### src/rtl/axis_video_out_port.sv
// axis_video_out_port: pulls pixels from an upstream read FIFO (1-cycle read
// latency) into a small output buffer and presents them as an AXI4-Stream
// video stream. tuser/tlast come from internal pixel/line counters and are
// stored alongside each word, so the output tagging is independent of the
// upstream timing. Frame/line/end alignment pulses are issued to the DMA.
module axis_video_out_port #(
    parameter int    DSIZE      = 24,
    parameter int    DEPTH      = 16,
    parameter string MODE       = "ONCE",
    parameter string FRAME_SYNC = "ON"
) (
    input  logic             i_clock,
    input  logic             i_rst,
    input  logic [15:0]      i_hactive,
    input  logic [15:0]      i_vactive,
    input  logic             i_in_vsync,
    input  logic             i_src_empty,
    output logic             o_rd_en,
    input  logic [DSIZE-1:0] i_in_data,
    output logic [DSIZE-1:0] o_axi_tdata,
    output logic             o_axi_tvalid,
    input  logic             i_axi_tready,
    output logic             o_axi_tuser,
    output logic             o_axi_tlast,
    output logic             o_axi_fsync,
    output logic             o_falign,
    output logic             o_lalign,
    output logic             o_ealign,
    output logic             o_frame_err
);

    localparam int AW        = $clog2(DEPTH);
    localparam int EW        = DSIZE + 2;
    localparam bit LINE_MODE = (MODE == "LINE");
    localparam bit SYNC_ON   = (FRAME_SYNC != "OFF");

    typedef enum logic [1:0] {S_IDLE, S_START, S_ACTIVE, S_DONE} state_t;

    state_t          r_state;
    state_t          w_state_next;
    logic            r_vsync_d;
    logic            r_vsync_rise;
    logic [15:0]     r_hact;
    logic [15:0]     r_vact;
    logic [15:0]     r_pix;
    logic [15:0]     r_line;
    logic            r_inflight;
    logic [1:0]      r_tag;
    logic            r_lalign;
    logic [AW:0]     r_count;
    logic [AW-1:0]   r_wptr;
    logic [AW-1:0]   r_rptr;
    logic [EW-1:0]   r_mem [DEPTH];

    logic            w_abort;
    logic            w_last_pix;
    logic            w_last_line;
    logic            w_tuser;
    logic            w_rd_en;
    logic            w_empty;
    logic            w_push;
    logic            w_pop;
    logic [AW+1:0]   w_occupancy;
    logic [EW-1:0]   w_head;

    // Early vsync only aborts a frame when frames are vsync-locked.
    assign w_abort     = SYNC_ON && (r_state == S_ACTIVE) && r_vsync_rise;
    assign w_last_pix  = (r_pix == r_hact - 16'd1);
    assign w_last_line = (r_line == r_vact - 16'd1);
    assign w_tuser     = (r_pix == 16'd0) && (r_line == 16'd0);
    // Buffered plus in-flight words must leave room for the word being requested.
    assign w_occupancy = {1'b0, r_count} + (AW + 2)'(r_inflight);
    assign w_rd_en     = (r_state == S_ACTIVE) && !w_abort && !i_src_empty &&
                         (w_occupancy < (AW + 2)'(DEPTH));
    assign w_empty     = (r_count == '0);
    assign w_push      = r_inflight;
    assign w_pop       = !w_empty && i_axi_tready;
    assign w_head      = r_mem[r_rptr];

    assign o_rd_en      = w_rd_en;
    assign o_axi_tvalid = !w_empty;
    // Head entry is gated so nothing stale or uninitialised leaks out while idle.
    assign o_axi_tdata  = w_empty ? '0 : w_head[DSIZE-1:0];
    assign o_axi_tlast  = !w_empty && w_head[DSIZE];
    assign o_axi_tuser  = !w_empty && w_head[DSIZE+1];
    assign o_falign     = (r_state == S_START);
    assign o_axi_fsync  = (r_state == S_START);
    assign o_ealign     = (r_state == S_DONE);
    assign o_frame_err  = w_abort;
    assign o_lalign     = r_lalign;

    // Registered vsync rising-edge detector.
    always_ff @(posedge i_clock or posedge i_rst) begin
        if (i_rst) begin
            r_vsync_d    <= 1'b0;
            r_vsync_rise <= 1'b0;
        end else begin
            r_vsync_d    <= i_in_vsync;
            r_vsync_rise <= i_in_vsync && !r_vsync_d;
        end
    end

    // Frame sequencer state register.
    always_ff @(posedge i_clock or posedge i_rst) begin
        if (i_rst) r_state <= S_IDLE;
        else       r_state <= w_state_next;
    end

    // Frame sequencer next state.
    always_comb begin
        w_state_next = r_state;
        case (r_state)
            S_IDLE:   if (!SYNC_ON || r_vsync_rise) w_state_next = S_START;
            S_START:  if (i_hactive == 16'd0 || i_vactive == 16'd0) w_state_next = S_DONE;
                      else w_state_next = S_ACTIVE;
            S_ACTIVE: if (w_abort) w_state_next = S_START;
                      else if (w_rd_en && w_last_pix && w_last_line) w_state_next = S_DONE;
            S_DONE:   w_state_next = S_IDLE;
            default:  w_state_next = S_IDLE;
        endcase
    end

    // Geometry latch and pixel/line read counters.
    always_ff @(posedge i_clock or posedge i_rst) begin
        if (i_rst) begin
            r_hact <= '0;
            r_vact <= '0;
            r_pix  <= '0;
            r_line <= '0;
        end else if (r_state == S_START) begin
            r_hact <= i_hactive;
            r_vact <= i_vactive;
            r_pix  <= '0;
            r_line <= '0;
        end else if (w_rd_en) begin
            if (w_last_pix) begin
                r_pix  <= '0;
                r_line <= r_line + 16'd1;
            end else begin
                r_pix <= r_pix + 16'd1;
            end
        end
    end

    // Read pipeline: tags travel with the request until the data arrives.
    always_ff @(posedge i_clock or posedge i_rst) begin
        if (i_rst) begin
            r_inflight <= 1'b0;
            r_tag      <= '0;
            r_lalign   <= 1'b0;
        end else begin
            r_inflight <= w_rd_en;
            r_tag      <= {w_tuser, w_last_pix};
            r_lalign   <= LINE_MODE && w_rd_en && w_last_pix;
        end
    end

    // Buffer storage; left unreset so it maps onto distributed RAM.
    always_ff @(posedge i_clock) begin
        if (w_push) r_mem[r_wptr] <= {r_tag, i_in_data};
    end

    // Buffer pointers and occupancy.
    always_ff @(posedge i_clock or posedge i_rst) begin
        if (i_rst) begin
            r_wptr  <= '0;
            r_rptr  <= '0;
            r_count <= '0;
        end else begin
            if (w_push) r_wptr <= r_wptr + 1'b1;
            if (w_pop)  r_rptr <= r_rptr + 1'b1;
            case ({w_push, w_pop})
                2'b10:   r_count <= r_count + 1'b1;
                2'b01:   r_count <= r_count - 1'b1;
                default: r_count <= r_count;
            endcase
        end
    end

endmodule
### config.mk
export PLATFORM = asap7
export DESIGN_NAME = axis_video_out_port
export DESIGN_NICKNAME = d
export VERILOG_FILES = /design/src/rtl/axis_video_out_port.sv
export SDC_FILE = /design/constraint.sdc
export NUM_CORES = 1
export LEC_CHECK = 0
export BUFFER_PORTS_ARGS = -buffer_cell BUFx2_ASAP7_75t_R
export CELL_PAD_IN_SITES_DETAIL_PLACEMENT = 1
export CELL_PAD_IN_SITES_GLOBAL_PLACEMENT = 2
export CORE_MARGIN = 1
export CORE_UTILIZATION = 30
export CORNER = BC
export DETAILED_ROUTE_END_ITERATION = 8
export PLACE_DENSITY = 0.64
export SLEW_MARGIN = 20
export SYNTH_ARGS = -nofsm -noshare
export SYNTH_HDL_FRONTEND = slang
export SYNTH_SLANG_ARGS = --single-unit
### constraint.sdc
# times in ps, capacitances in fF
create_clock -name i_clock -period 320 [get_ports i_clock]
set_clock_uncertainty 5 [all_clocks]
set_input_delay 32 -clock i_clock [delete_from_list [all_inputs] [get_ports i_clock]]
set_output_delay 32 -clock i_clock [all_outputs]
set_load 1 [all_outputs]
**Yosys cells after proc, flatten, opt, wreduce, memory -nomap -nowiden**

Memories as Yosys holds them, arrays and structs flattened.
Cells that the tools add are included.

- Add/sub/neg operators: 9
- Magnitude comparators: 1
- Equal/unequal tests: 9
- Mux-type cells: 15
- Reductions and logical operators: 27

Operator list:

| cell | count |
|---|---|
| $mux 16 | 6 |
| $logic_not 16->1 | 4 |
| $add 16x1->16 const B | 2 |
| $eq 16x16->1 | 2 |
| $sub 16x1->16 const B | 2 |
| $mux 24 | 1 |
| $logic_and 1x1->1 | 11 |
| $pmux 5 s2 | 1 |
| $add 4x1->4 const B | 2 |
| $pmux 2 s4 | 1 |
| $add 5x1->6 | 1 |
| $eq 2x2->1 const B | 3 |
| $lt 6x5->1 const B | 1 |
| $mux 2 | 3 |
| $reduce_bool 2->1 | 3 |
| $add 5x1->5 const B | 1 |
| $logic_not 5->1 | 1 |
| $sub 5x1->5 const B | 1 |
| $eq 2x1->1 const B | 2 |
| $logic_not 1->1 | 4 |
| $reduce_and 2->1 | 2 |
| $mux 1 | 3 |
| $ne 3x2->1 const B | 1 |
| $logic_not 2->1 | 1 |
| other kinds (2) | 2 |

- Register bits after elaboration: 84
- Memory bits (writable): 416
- Memories kept: 1

Memories:

| name | depth | bits a word | read ports | clocked after Yosys merged registers in | write ports | RTL line | source |
|---|---|---|---|---|---|---|---|
| r_mem | 16 | 26 | 1 | 0 | 1 | 53 | `logic [EW-1:0] r_mem [DEPTH];` |

**Logic depth before layout (Yosys ltp)**

Gate-level depths: netlist of run 1.

- Depth after elaboration: 11
- Gate-level depth with buffers: 10

**Least setup slack after synthesis of run 1**

OpenSTA, ideal clock, no wires.

- Path kind: reg-to-reg
- Start: reg r_hact[1]
- End: reg r_pix[15]
- Arrival: 278.7 ps
- Path slack: 21.6 ps
- Cell stages (with the launch flop): 11
- Buffers on the path: 2
- Cell sequence: DFFASRHQNx1 AND3x1 BUFx3 AND4x1 XNOR2x2 OA211x2 AND5x2 NAND2x2 BUFx3 AND5x1 OA21x2

- Cells in the longest elaborated chain, start to end: 5

Ends and longest elaborated chain:

| element | RTL line | source |
|---|---|---|
| start, declared | 43 | `logic [15:0] r_hact;` |
| start signal, assigned | 131 | `r_hact <= i_hactive;` |
| $sub 16x1->16 | 68 | `assign w_last_pix = (r_pix == r_hact - 16'd1);` |
| $eq 16x16->1 | 68 |  |
| $mux 16 | 136 | `if (w_last_pix) begin` |
| $mux 16 | 135 | `end else if (w_rd_en) begin` |
| $mux 16 | 130 | `end else if (r_state == S_START) begin` |
| end signal, assigned | 140 | `r_pix <= r_pix + 16'd1;` |
| end, declared | 45 | `logic [15:0] r_pix;` |

Every way passes these cells. The select of a mux whose other input is x is not followed.
A chain may end at the register's enable or synchronous reset.

**Final worst setup path of run 1**

- Start: reg r_rptr[1]
- End: out o_axi_tdata[11]

- Cells in the longest elaborated chain, start to end: 2

Ends and longest elaborated chain:

| element | RTL line | source |
|---|---|---|
| start, declared | 52 | `logic [AW-1:0] r_rptr;` |
| start signal, assigned | 171 | `if (w_pop) r_rptr <= r_rptr + 1'b1;` |
| $mem_v2 16x26 | -- |  |
| $mux 24 | 83 | `assign o_axi_tdata = w_empty ? '0 : w_head[DSIZE-1:0];` |
| end, declared | 20 | `output logic [DSIZE-1:0] o_axi_tdata,` |

Every way passes these cells.

==> results of run 1 <==
## stage by stage
stage               worst slack (ps)  hold slack, ps  std cells
finish                         -18.8            6.99       3566
global route                   -30.3            3.32       3566
CTS                            -19.8           0.163       3559
detailed placement              12.2            28.9       3245
global placement                16.3            28.8       3245
floorplan                       21.6            17.0       2961
## final cells by class
| cell class | instances | area share, % |
|---|---|---|
| tie | 85 | 0.902 |
| multi-input combinational | 1863 | 43.5 |
| inverter | 286 | 3.05 |
| sequential | 500 | 37.2 |
| clock inverter | 9 | 0.297 |
| timing repair buffer | 460 | 10.2 |
| tap | 321 | 2.27 |
| clock buffer | 42 | 2.65 |
## Yosys cell counts (2+ instances only)
cell / n / area [µm²]
XNOR2x2: 29 / 4.65
OR5x1: 10 / 1.17
AO221x1: 3 / 0.437
OR3x1: 129 / 11.3
AND4x1: 26 / 2.65
AND5x1: 12 / 1.40
OA211x2: 210 / 24.5
AO32x1: 4 / 0.467
DFFHQNx1: 416 / 121
OAI21x1: 7 / 0.816
FAx1: 2 / 0.408
AND2x2: 31 / 2.71
OR4x1: 17 / 1.74
INVx1: 286 / 12.5
AO21x1: 413 / 36.1
XOR2x2: 18 / 2.89
OA21x2: 109 / 11.1
NOR2x1: 424 / 37.1
AND3x1: 94 / 8.22
DFFASRHQNx1: 84 / 31.8
BUFx3: 2 / 0.175
NOR3x1: 2 / 0.321
OAI22x1: 2 / 0.292
AOI211x1: 5 / 0.875
AOI21x1: 12 / 1.40
OR2x2: 8 / 0.700
AND5x2: 3 / 0.875
BUFx2: 223 / 16.3
NAND2x1: 284 / 24.8
## power by group through the flow
stage,combinational [W],clock (W),sequential [W]
global route,0.00486,0.00200,0.00333
CTS,0.00460,0.00194,0.00331
floorplan,0.00341,0,0.00333
global placement,0.00406,0,0.00338
detailed placement,0.00407,0,0.00339
finish,0.00464,0.00190,0.00331
## worst max path at each step
stage                         start               to  slack, ps  cells past startpoint
after floorplan           r_hact[1]        r_pix[15]         22                     10
after global placement    r_hact[0]        r_pix[15]         16                      9
after detailed placement  r_hact[0]        r_line[3]         12                      9
after CTS                 r_rptr[1]  o_axi_tdata[22]        -20                      9
after global routing      r_rptr[1]  o_axi_tdata[11]        -30                      9
final                     r_rptr[1]  o_axi_tdata[11]        -19                      9
## worst reg2reg max path: stages, from the launching register on
cell and delay, ps:
DFFASRHQNx1 54, AND3x1 38, AND4x1 27, XNOR2x2 25, OA211x2 29, AND5x2 29
NAND2x2 29, INVx1 26, OAI22x1 15, OA21x2 18
## metal layers
metal / GRT usage [%] / vias to the layer above / share of wire [%]
M3: 17.1 / 884 / 48
M4: 1.12 / 130 / 5.3
M2: 20.7 / 15100 / 45
M1: - / 10100 / -
M5: 1.02 / 0 / 1.5
M6: 0 / 0 / 0
M7: 0 / - / 0
## flip-flops by register name, summed over array words and instances (netlist names), 4 cells and up
| signal | count |
|---|---|
| r_pix | 16 |
| r_line | 16 |
| r_mem | 416 |
| r_wptr | 4 |
| r_rptr | 4 |
| r_vact | 16 |
| r_count | 5 |
| r_hact | 16 |
## repair_timing
item,in CTS,in global routing
setup endpoints to repair,27,29
setup buffers,13,3
gates cloned,14,3
hold endpoints to repair,508,3
pin swaps,11,6
gates resized for setup,74,11
hold buffers,236,1
## logic make-up (layout without fill, tap and decap cells)
family	count (synthesis)	count (layout)	share of synthesized area (%)
and+or+nand+nor	1044	1044	25.9
xor gates and xnor gates	48	48	2.14
DFF	500	500	42.4
AOI/OAI and AO/OA	769	769	21.3
buffers and inverters	513	797	8.09
other	2	85	0.0242
adders and majority gates	2	2	0.113
==> results.cfg, run 1 <==
[worst_setup_path]
cp_slowest_cell = DFFASRHQNx1
cp.arrival_ps = 302
slowest_delay_ps = 43
regToRegEndpoint = r_pix[15]
critPathBufInv = 4
crit_fanout = 13
worstPathRequired_ps = 283
startpoint_type = register
r2r_cells = 9
r2r_start = r_hact[2]
worstPathCellList = BUFx6f -> BUFx12f -> BUFx16f -> NAND2x1 -> OA211x2 -> OR3x1 -> AND3x1 -> OA21x2 -> BUFx2
cp_top_family = buffers and inverters
worstSetupPathType = reg -> out
end_kind = output port
rrSetupSlack_ps = 11

[drt]
final_antenna_net_count = 0
first_iter_violations = 527
dr.pass1.iters = 4
wl_m3_um = 4610
wl_m4_um = 507
routed_wl_um = 9540
drc = 0
m2Wirelength_um = 4270
wire_per_inst_um = 2.67
drt-vias-per-instance = 7.37
vias = 26300

[synthesis]
synth-async-reset-ratio_pct = 16.8
ys_ff_latch = 500
synth_top_flop_cell = DFFHQNx1
synth_cells = 2878
yosysWarningCount = 1
synth_area_um2 = 361
syn_area_per_cell_um2 = 0.125
synth.distinct_cells = 42
ys_seq_area_share_pct = 42.4

[sta]
fmax_mhz = 2950
finalHoldViolations = 0
slew_headroom_pct = 40.0
tightestPinTransition_ps = 192
period_share_pct = 106
setup_viol = 26
rsz0062_at_grt = yes
timing.final.ws_setup_ps = -18.8
fin_tns_setup_ps = -324
period_needed_ps = 339
final_max_slew_viol_count = 0

[floorplanning]
start_util_pct = 30.2
dieWidth_um = 36.7
io-pin-count = 94
core_area_um2 = 1200
die_area_um2 = 1350
row_count = 128
die_y_um = 36.7

[power_and_ir_drop]
p_sw_w = 0.00339
leakagePower_nw = 273
sw_frac_of_total_pct = 34.4
p_int_w = 0.00645
power.share.clock_pct = 19.3
power_w = 0.00984
p_seq_share_pct = 33.6
power_density_nw_per_um2 = 23900
comb_power_share_pct = 47.1
vdd_ir_drop_max_uv = 7170

[cts]
cts_sinks = 500
insertion_delay_ps = 80
cts_buffers = 29
clockBufferDepth = 3
root_buffer = BUFx8
h-tree-depth = 1
clk_pin_slew_worst_paths_ps = 15
cts_tree = done

[layout]
multi_input_area_um2 = 179
layout-drive-gt1-share_pct = 29.2
antenna-diode-count = 0
final_core_util_pct = 34.5
nFillCells = 6850
fin_area_um2 = 412
area.sequential_um2 = 153
final_cell_mix = NOR2x1 (416), DFFHQNx1 (416), AO21x1 (413)
fin_nets = 3288
syn_to_final_growth_pct = 14.2

[hold_path]
min-delay-start = i_axi_tready
hold_class = in -> reg
hold_path_end = r_count[3]
hold_path_depth = 5

[placed_design]
place.gp.congestion = 0.544
hpwlAfterDp_um = 5720
dpl_cell_area_um2 = 375
io_buffers = 92

[global_routing]
grt-ovfl-total = 0
grt_start_max_net_pins = 85
grt_pass1_vias = 24800
grt_use_total_pct = 8.26
grt_pass1_wl_um = 14100

[job]
drv_cap = 0

[outcome]
outcome = complete, but fails checks
failed_checks = negative setup slack
Power figures use the tool's default switching activity.
==> run 2, diff against run 1 <==
==> constraint.sdc (replaced) <==
# times in ps, capacitances in fF
create_clock -name i_clock -period 400 [get_ports i_clock]
set_clock_uncertainty 5 [all_clocks]
set_input_delay 40 -clock i_clock [delete_from_list [all_inputs] [get_ports i_clock]]
set_output_delay 40 -clock i_clock [all_outputs]
set_load 1 [all_outputs]
==> run 2 against run 1 <==
Effect of this change: the run now ends clean; total power decreased by 23%; routed wire length decreased by 4.2%; die area unchanged; register-to-register slack improved by 58 ps; core utilization decreased by 1.3 points; critical path type unchanged; critical endpoint is now o_rd_en.
==> results.cfg, run 2 (same netlist as run 1, synthesis figures left out) <==
[worst_setup_path]
end_kind = output port
regToRegEndpoint = r_line[0]
startpoint_type = register
crit_fanout = 22
worstSetupPathType = reg -> out
worstPathCellList = INVx1 -> AND3x1 -> AND3x1 -> NAND2x1 -> INVx1 -> BUFx3 -> BUFx2
rrSetupSlack_ps = 68
worstPathRequired_ps = 355
r2r_cells = 8
r2r_start = r_hact[3]
slowest_delay_ps = 60
cp.arrival_ps = 340
cp_slowest_cell = DFFASRHQNx1

[drt]
wire_per_inst_um = 2.66
routed_wl_um = 9140
drc = 0
dr.pass1.iters = 4
final_antenna_net_count = 0
drt-vias-per-instance = 7.40
vias = 25400
first_iter_violations = 448

[global_routing]
grt_pass1_wl_um = 13700
grt_use_total_pct = 7.96
grt_start_max_net_pins = 74
grt_pass1_vias = 24000
grt-ovfl-total = 0

[floorplanning]
row_count = 128
die_area_um2 = 1350
start_util_pct = 30.2
core_area_um2 = 1200
die_y_um = 36.7
io-pin-count = 94
dieWidth_um = 36.7

[layout]
fin_nets = 3148
regMostFlops = r_mem
antenna-diode-count = 0
final_cell_mix = NOR2x1 (416), DFFHQNx1 (416), AO21x1 (413)
syn_to_final_growth_pct = 10.0
fin_area_um2 = 397
layout-drive-gt1-share_pct = 25.8
largest_reg_flops = 416

[cts]
root_buffer = BUFx8
h-tree-depth = 1
cts_resized = 0
cts_tree = done
clockBufferDepth = 3
cts_sinks = 500
cts_buffers = 29
clk_pin_slew_worst_paths_ps = 16
insertion_delay_ps = 79

[sta]
fin_tns_setup_ps = 0
slew_headroom_pct = 46.7
period_share_pct = 96.1
finalHoldViolations = 0
period_needed_ps = 385
fmax_mhz = 2600
tightestPinTransition_ps = 170
rsz0062_at_grt = no
setup_viol = 0
final_max_slew_viol_count = 0

[power_and_ir_drop]
p_sw_w = 0.00259
sw_frac_of_total_pct = 34.2
power.share.clock_pct = 20.6
power_density_nw_per_um2 = 19100
p_int_w = 0.00498
vdd_ir_drop_max_uv = 6480
comb_power_share_pct = 44.1
p_seq_share_pct = 35.3
leakagePower_nw = 258

[placed_design]
place.gp.congestion = 0.535
dpl_cell_area_um2 = 371
io_buffers = 92
hpwlAfterDp_um = 5540

[hold_path]
hold_path_end = r_mem[14][4]
hold_class = in -> reg
min-delay-start = i_in_data[4]
hold_path_depth = 3

[outcome]
outcome = finished, final reports clean

[job]
drv_cap = 0
run 2: cell count changes in the layout (fill, tap and decap cells not counted), sizes merged:
cell	change
INV	+2
BUF	-139
run 2: routing by layer:
metal,track usage [%],vias up,wire length [µm]
M1,-,9860,-
M2,19.8,14600,4090
M3,16.5,810,4420
M4,1.22,119,454
M5,1.06,0,169
M6,0,0,0
M7,0,-,0
run 2: worst max-delay path: cells and delay by family, from the launching register on:
family / cells / cell delay [ps]
buffers and inverters: 4 / 111
AND/OR/NAND/NOR: 3 / 80
flip-flops: 1 / 60
run 2: worst max-delay path by stage:
stage,from,to,slack (ps)
final,r_state[1],o_rd_en,15
after global routing,r_state[1],o_rd_en,0.5
after CTS,r_rptr[1],o_axi_tdata[12],2
after detailed placement,r_hact[3],r_state[0],74
after global placement,r_hact[3],r_line[0],80
after floorplan,r_hact[1],r_pix[15],102
run 2: through the flow:
stage	power (W)	hold WS, ps	worst slack (ps)	instances	utilization, %
global placement	0.00595	35.6	80.1	3199	31.0
detailed placement	0.00598	36.2	74.4	3199	31.0
finish	0.00757	4.26	15.5	3429	33.2
floorplan	0.00540	25.0	102	2961	-
global route	0.00785	1.93	0.491	3429	33.2
CTS	0.00761	0.224	1.94	3425	33.1
run 2: layout make-up:
class,instances,area (µm²)
multi-input combinational,1863,179
timing repair buffer,320,26.5
tap,321,9.36
tie,85,3.72
sequential,500,153
clock buffer,43,11.5
fill,6679,799
inverter,286,12.6
clock inverter,11,1.22
run 2: power by group through the flow:
stage                     clock network (W)  logic (W)  registers (W)
final                               0.00156    0.00334        0.00267
after detailed placement                  0    0.00323        0.00275
after global placement                    0    0.00321        0.00274
after floorplan                           0    0.00273        0.00267
after CTS                           0.00158    0.00333        0.00269
after global routing                0.00164    0.00352        0.00269
run 2: timing repair:
| item | CTS | global route |
|---|---|---|
| hold buffers | 172 | 0 |
| setup endpoints to repair | 0 | 18 |
| setup buffers | 0 | 4 |
| endpoints found under the hold margin | 462 | 0 |
==> run 3, diff against run 2 <==
--- a/config.mk
+++ b/config.mk
@@ -5,6 +5,7 @@
 export SDC_FILE = /design/constraint.sdc
 export NUM_CORES = 1
 export LEC_CHECK = 0
+export ABC_AREA = 1
 export BUFFER_PORTS_ARGS = -buffer_cell BUFx2_ASAP7_75t_R
 export CELL_PAD_IN_SITES_DETAIL_PLACEMENT = 1
 export CELL_PAD_IN_SITES_GLOBAL_PLACEMENT = 2
@@ -12,7 +13,7 @@
 export CORE_UTILIZATION = 30
 export CORNER = BC
 export DETAILED_ROUTE_END_ITERATION = 8
-export PLACE_DENSITY = 0.64
+export PLACE_DENSITY = 0.63
 export SLEW_MARGIN = 20
 export SYNTH_ARGS = -nofsm -noshare
 export SYNTH_HDL_FRONTEND = slang
==> constraint.sdc (replaced) <==
# times in ps, capacitances in fF
create_clock -name i_clock -period 410 [get_ports i_clock]
set_clock_uncertainty 5 [all_clocks]
set_input_delay 41 -clock i_clock [delete_from_list [all_inputs] [get_ports i_clock]]
set_output_delay 41 -clock i_clock [all_outputs]
set_load 1 [all_outputs]
==> run 3 against run 2 <==
Effect of this change: clock power down 3%; cell area rose by 0.64%; critical endpoint is now o_axi_tdata[22]; sequential power about the same; total power grew 6.1%; critical path depth is 1 higher; synthesized cell count is 3.8% lower; routed wire length increased by 5.6%; count of clock-buffer cells in the layout increased by 3; worst setup slack worse by 1.5 ps; flip-flop and latch count is the same.
==> results.cfg, run 3 <==
[layout]
final_common_cell = AO21x1
fin_nets = 3069
regMostFlops = r_mem
final_cells = 3350
final_core_util_pct = 33.3
syn_to_final_growth_pct = 10.2
layout-drive-gt1-share_pct = 33.0
largest_reg_flops = 416
final_cell_mix = AO21x1 (575), NAND2x1 (489), OA21x2 (453)
nFillCells = 6588
fin_area_um2 = 399
antenna-diode-count = 0

[synthesis]
synthTopCellsByArea = DFFHQNx1 (33%), AO21x1 (14%), OA21x2 (13%)
ys_ff_latch = 500
synth_common_cells = AO21x1 (575), NAND2x1 (505), OA21x2 (453), DFFHQNx1 (416), BUFx2 (211)
syn_area_per_cell_um2 = 0.131
yosysWarningCount = 1
synth_cells = 2770
synth.distinct_cells = 36
synth-async-reset-ratio_pct = 16.8
yosysTopAreaCell = DFFHQNx1
yosysTopAreaCellShare_pct = 33.5
ys_seq_area_share_pct = 42.2
synth_top_flop_cell = DFFHQNx1
yosysMostFrequentCell = AO21x1
synth_area_um2 = 363

[power_and_ir_drop]
power_density_nw_per_um2 = 20100
p_int_w = 0.00511
power.share.clock_pct = 18.8
vdd_ir_drop_max_uv = 7710
p_seq_share_pct = 32.8
p_sw_w = 0.00293
comb_power_share_pct = 48.4
sw_frac_of_total_pct = 36.4
leakagePower_nw = 246

[worst_setup_path]
critPathMostFrequentCell = AO21x1
critPathBufInv = 3
end_kind = output port
worstPathCellList = INVx3 -> BUFx6f -> AO21x1 -> OA21x2 -> AO21x1 -> AO21x1 -> AOI21x1 -> BUFx2
cp_top_family = compound AO/OA/AOI/OAI gates
cp_slowest_cell = DFFASRHQNx1
slowest_delay_ps = 58
startpoint_type = register
worstSetupPathType = reg -> out
crit_fanout = 57
cp.arrival_ps = 350
worstPathRequired_ps = 364

[floorplanning]
dieWidth_um = 36.8
die_y_um = 36.8
io-pin-count = 94
die_area_um2 = 1350
core_area_um2 = 1200
start_util_pct = 30.2
row_count = 128

[cts]
clk_pin_slew_worst_paths_ps = 15
cts_buffers = 29
post-cts-setup-buffers = 0
insertion_delay_ps = 82
cts_tree = done
cts_sinks = 500
root_buffer = BUFx8
h-tree-depth = 1
clockBufferDepth = 3

[sta]
fmax_mhz = 2530
period_share_pct = 96.6
tightestPinTransition_ps = 179
rsz0062_at_grt = yes
setup_viol = 0
slew_headroom_pct = 44.2
hold_slack_ps = 7.28
finalHoldViolations = 0
period_needed_ps = 396
final_max_slew_viol_count = 0

[drt]
wl_m3_um = 5020
wire_per_inst_um = 2.88
vias = 25200
first_iter_violations = 301
routed_wl_um = 9650
drc = 0
drt-vias-per-instance = 7.51
final_antenna_net_count = 0
m2Wirelength_um = 4050
wl_m4_um = 391
dr.pass1.iters = 6

[placed_design]
io_buffers = 92
dp_cells = 3103
place.gp.congestion = 0.547
hpwlAfterDp_um = 5880
dpl_cell_area_um2 = 373

[global_routing]
grt-ovfl-total = 0
grt_use_total_pct = 8.47
grt_start_max_net_pins = 107
grt_pass1_wl_um = 14400
grt_pass1_vias = 24400

[outcome]
outcome = finished, final reports clean

[hold_path]
hold_class = in -> reg

[job]
drv_cap = 0
## run 3: cell count changes after synthesis, moves of 162 or more
cell	change
OA211x2	-210
AO21x1	+162
INVx1	-198
NOR2x1	-316
NAND2x1	+221
OA21x2	+344
## run 3: metrics by stage
stage,total power [W],setup TNS (ps),worst slack [ps]
global route,0.00833,-0.312,-0.312
CTS,0.00810,0,8.99
detailed placement,0.00650,0,70.8
floorplan,0.00590,0,104
global placement,0.00647,0,73.7
finish,0.00803,0,14.0
## run 3: layer usage
metal | share of wire, % | global-route usage [%] | vias to the layer above
M7 | 0 | 0 | -
M6 | 0 | 0 | 0
M5 | 2.0 | 1.16 | 0
M4 | 4.1 | 1.09 | 88
M3 | 52 | 18.9 | 741
M2 | 42 | 19.5 | 14700
M1 | - | - | 9658
## run 3: area by class of cell
class                      instances  area [µm²]  share of cell area, %
timing repair buffer             340        26.7                   6.68
multi-input combinational       1962         190                   47.6
tie                               85        3.72                  0.931
tap                              321        9.36                   2.34
clock buffer                      46        11.5                   2.88
sequential                       500         153                   38.3
clock inverter                     8       0.991                  0.248
inverter                          88        3.92                  0.982
## run 3: what timing repair did
action | CTS | global route
hold endpoints to repair | 470 | 0
resized for setup | 0 | 2
endpoints found under the setup margin | 0 | 3
hold buffers | 193 | 0
## run 3: kinds of logic (layout without fill, tap and decap cells)
family	after synthesis	in the layout	synth area share (%)
xor gates and xnor gates	64	64	2.84
and+or+nand+nor	762	762	19.2
buffers and inverters	306	482	5.55
adders and majority gates	2	2	0.113
DFF	500	500	42.2
AOI/OAI and AO/OA	1134	1134	30.1
other	2	85	0.0241
## run 3: final timing paths
| path | slack [ps] | startpoint | to | depth (start not counted) |
|---|---|---|---|---|
| min reg2reg | 36 | r_vsync_d | r_vsync_rise | 1 |
| max in group asynchronous | 293 | i_rst | r_line[14] | 5 |
| min in group asynchronous | 13 | i_rst | r_pix[6] | 4 |
| min | 7 | i_hactive[8] | r_hact[8] | 5 |
| max | 14 | r_rptr[0] | o_axi_tdata[22] | 8 |
| max reg2reg | 67 | r_hact[0] | r_pix[14] | 12 |
## run 3: worst reg2reg max path, delay by kind of cell (launching register included)
kind	cells	stage delay, ps
compound gates	1	14
xor+xnor	1	28
flops	1	62
simple gates	10	219
## run 3: power groups by stage
stage	logic, W	clock network [W]	registers [W]
global route	0.00409	0.00158	0.00266
CTS	0.00392	0.00153	0.00264
global placement	0.00378	0	0.00270
detailed placement	0.00380	0	0.00270
floorplan	0.00326	0	0.00264
finish	0.00389	0.00151	0.00264
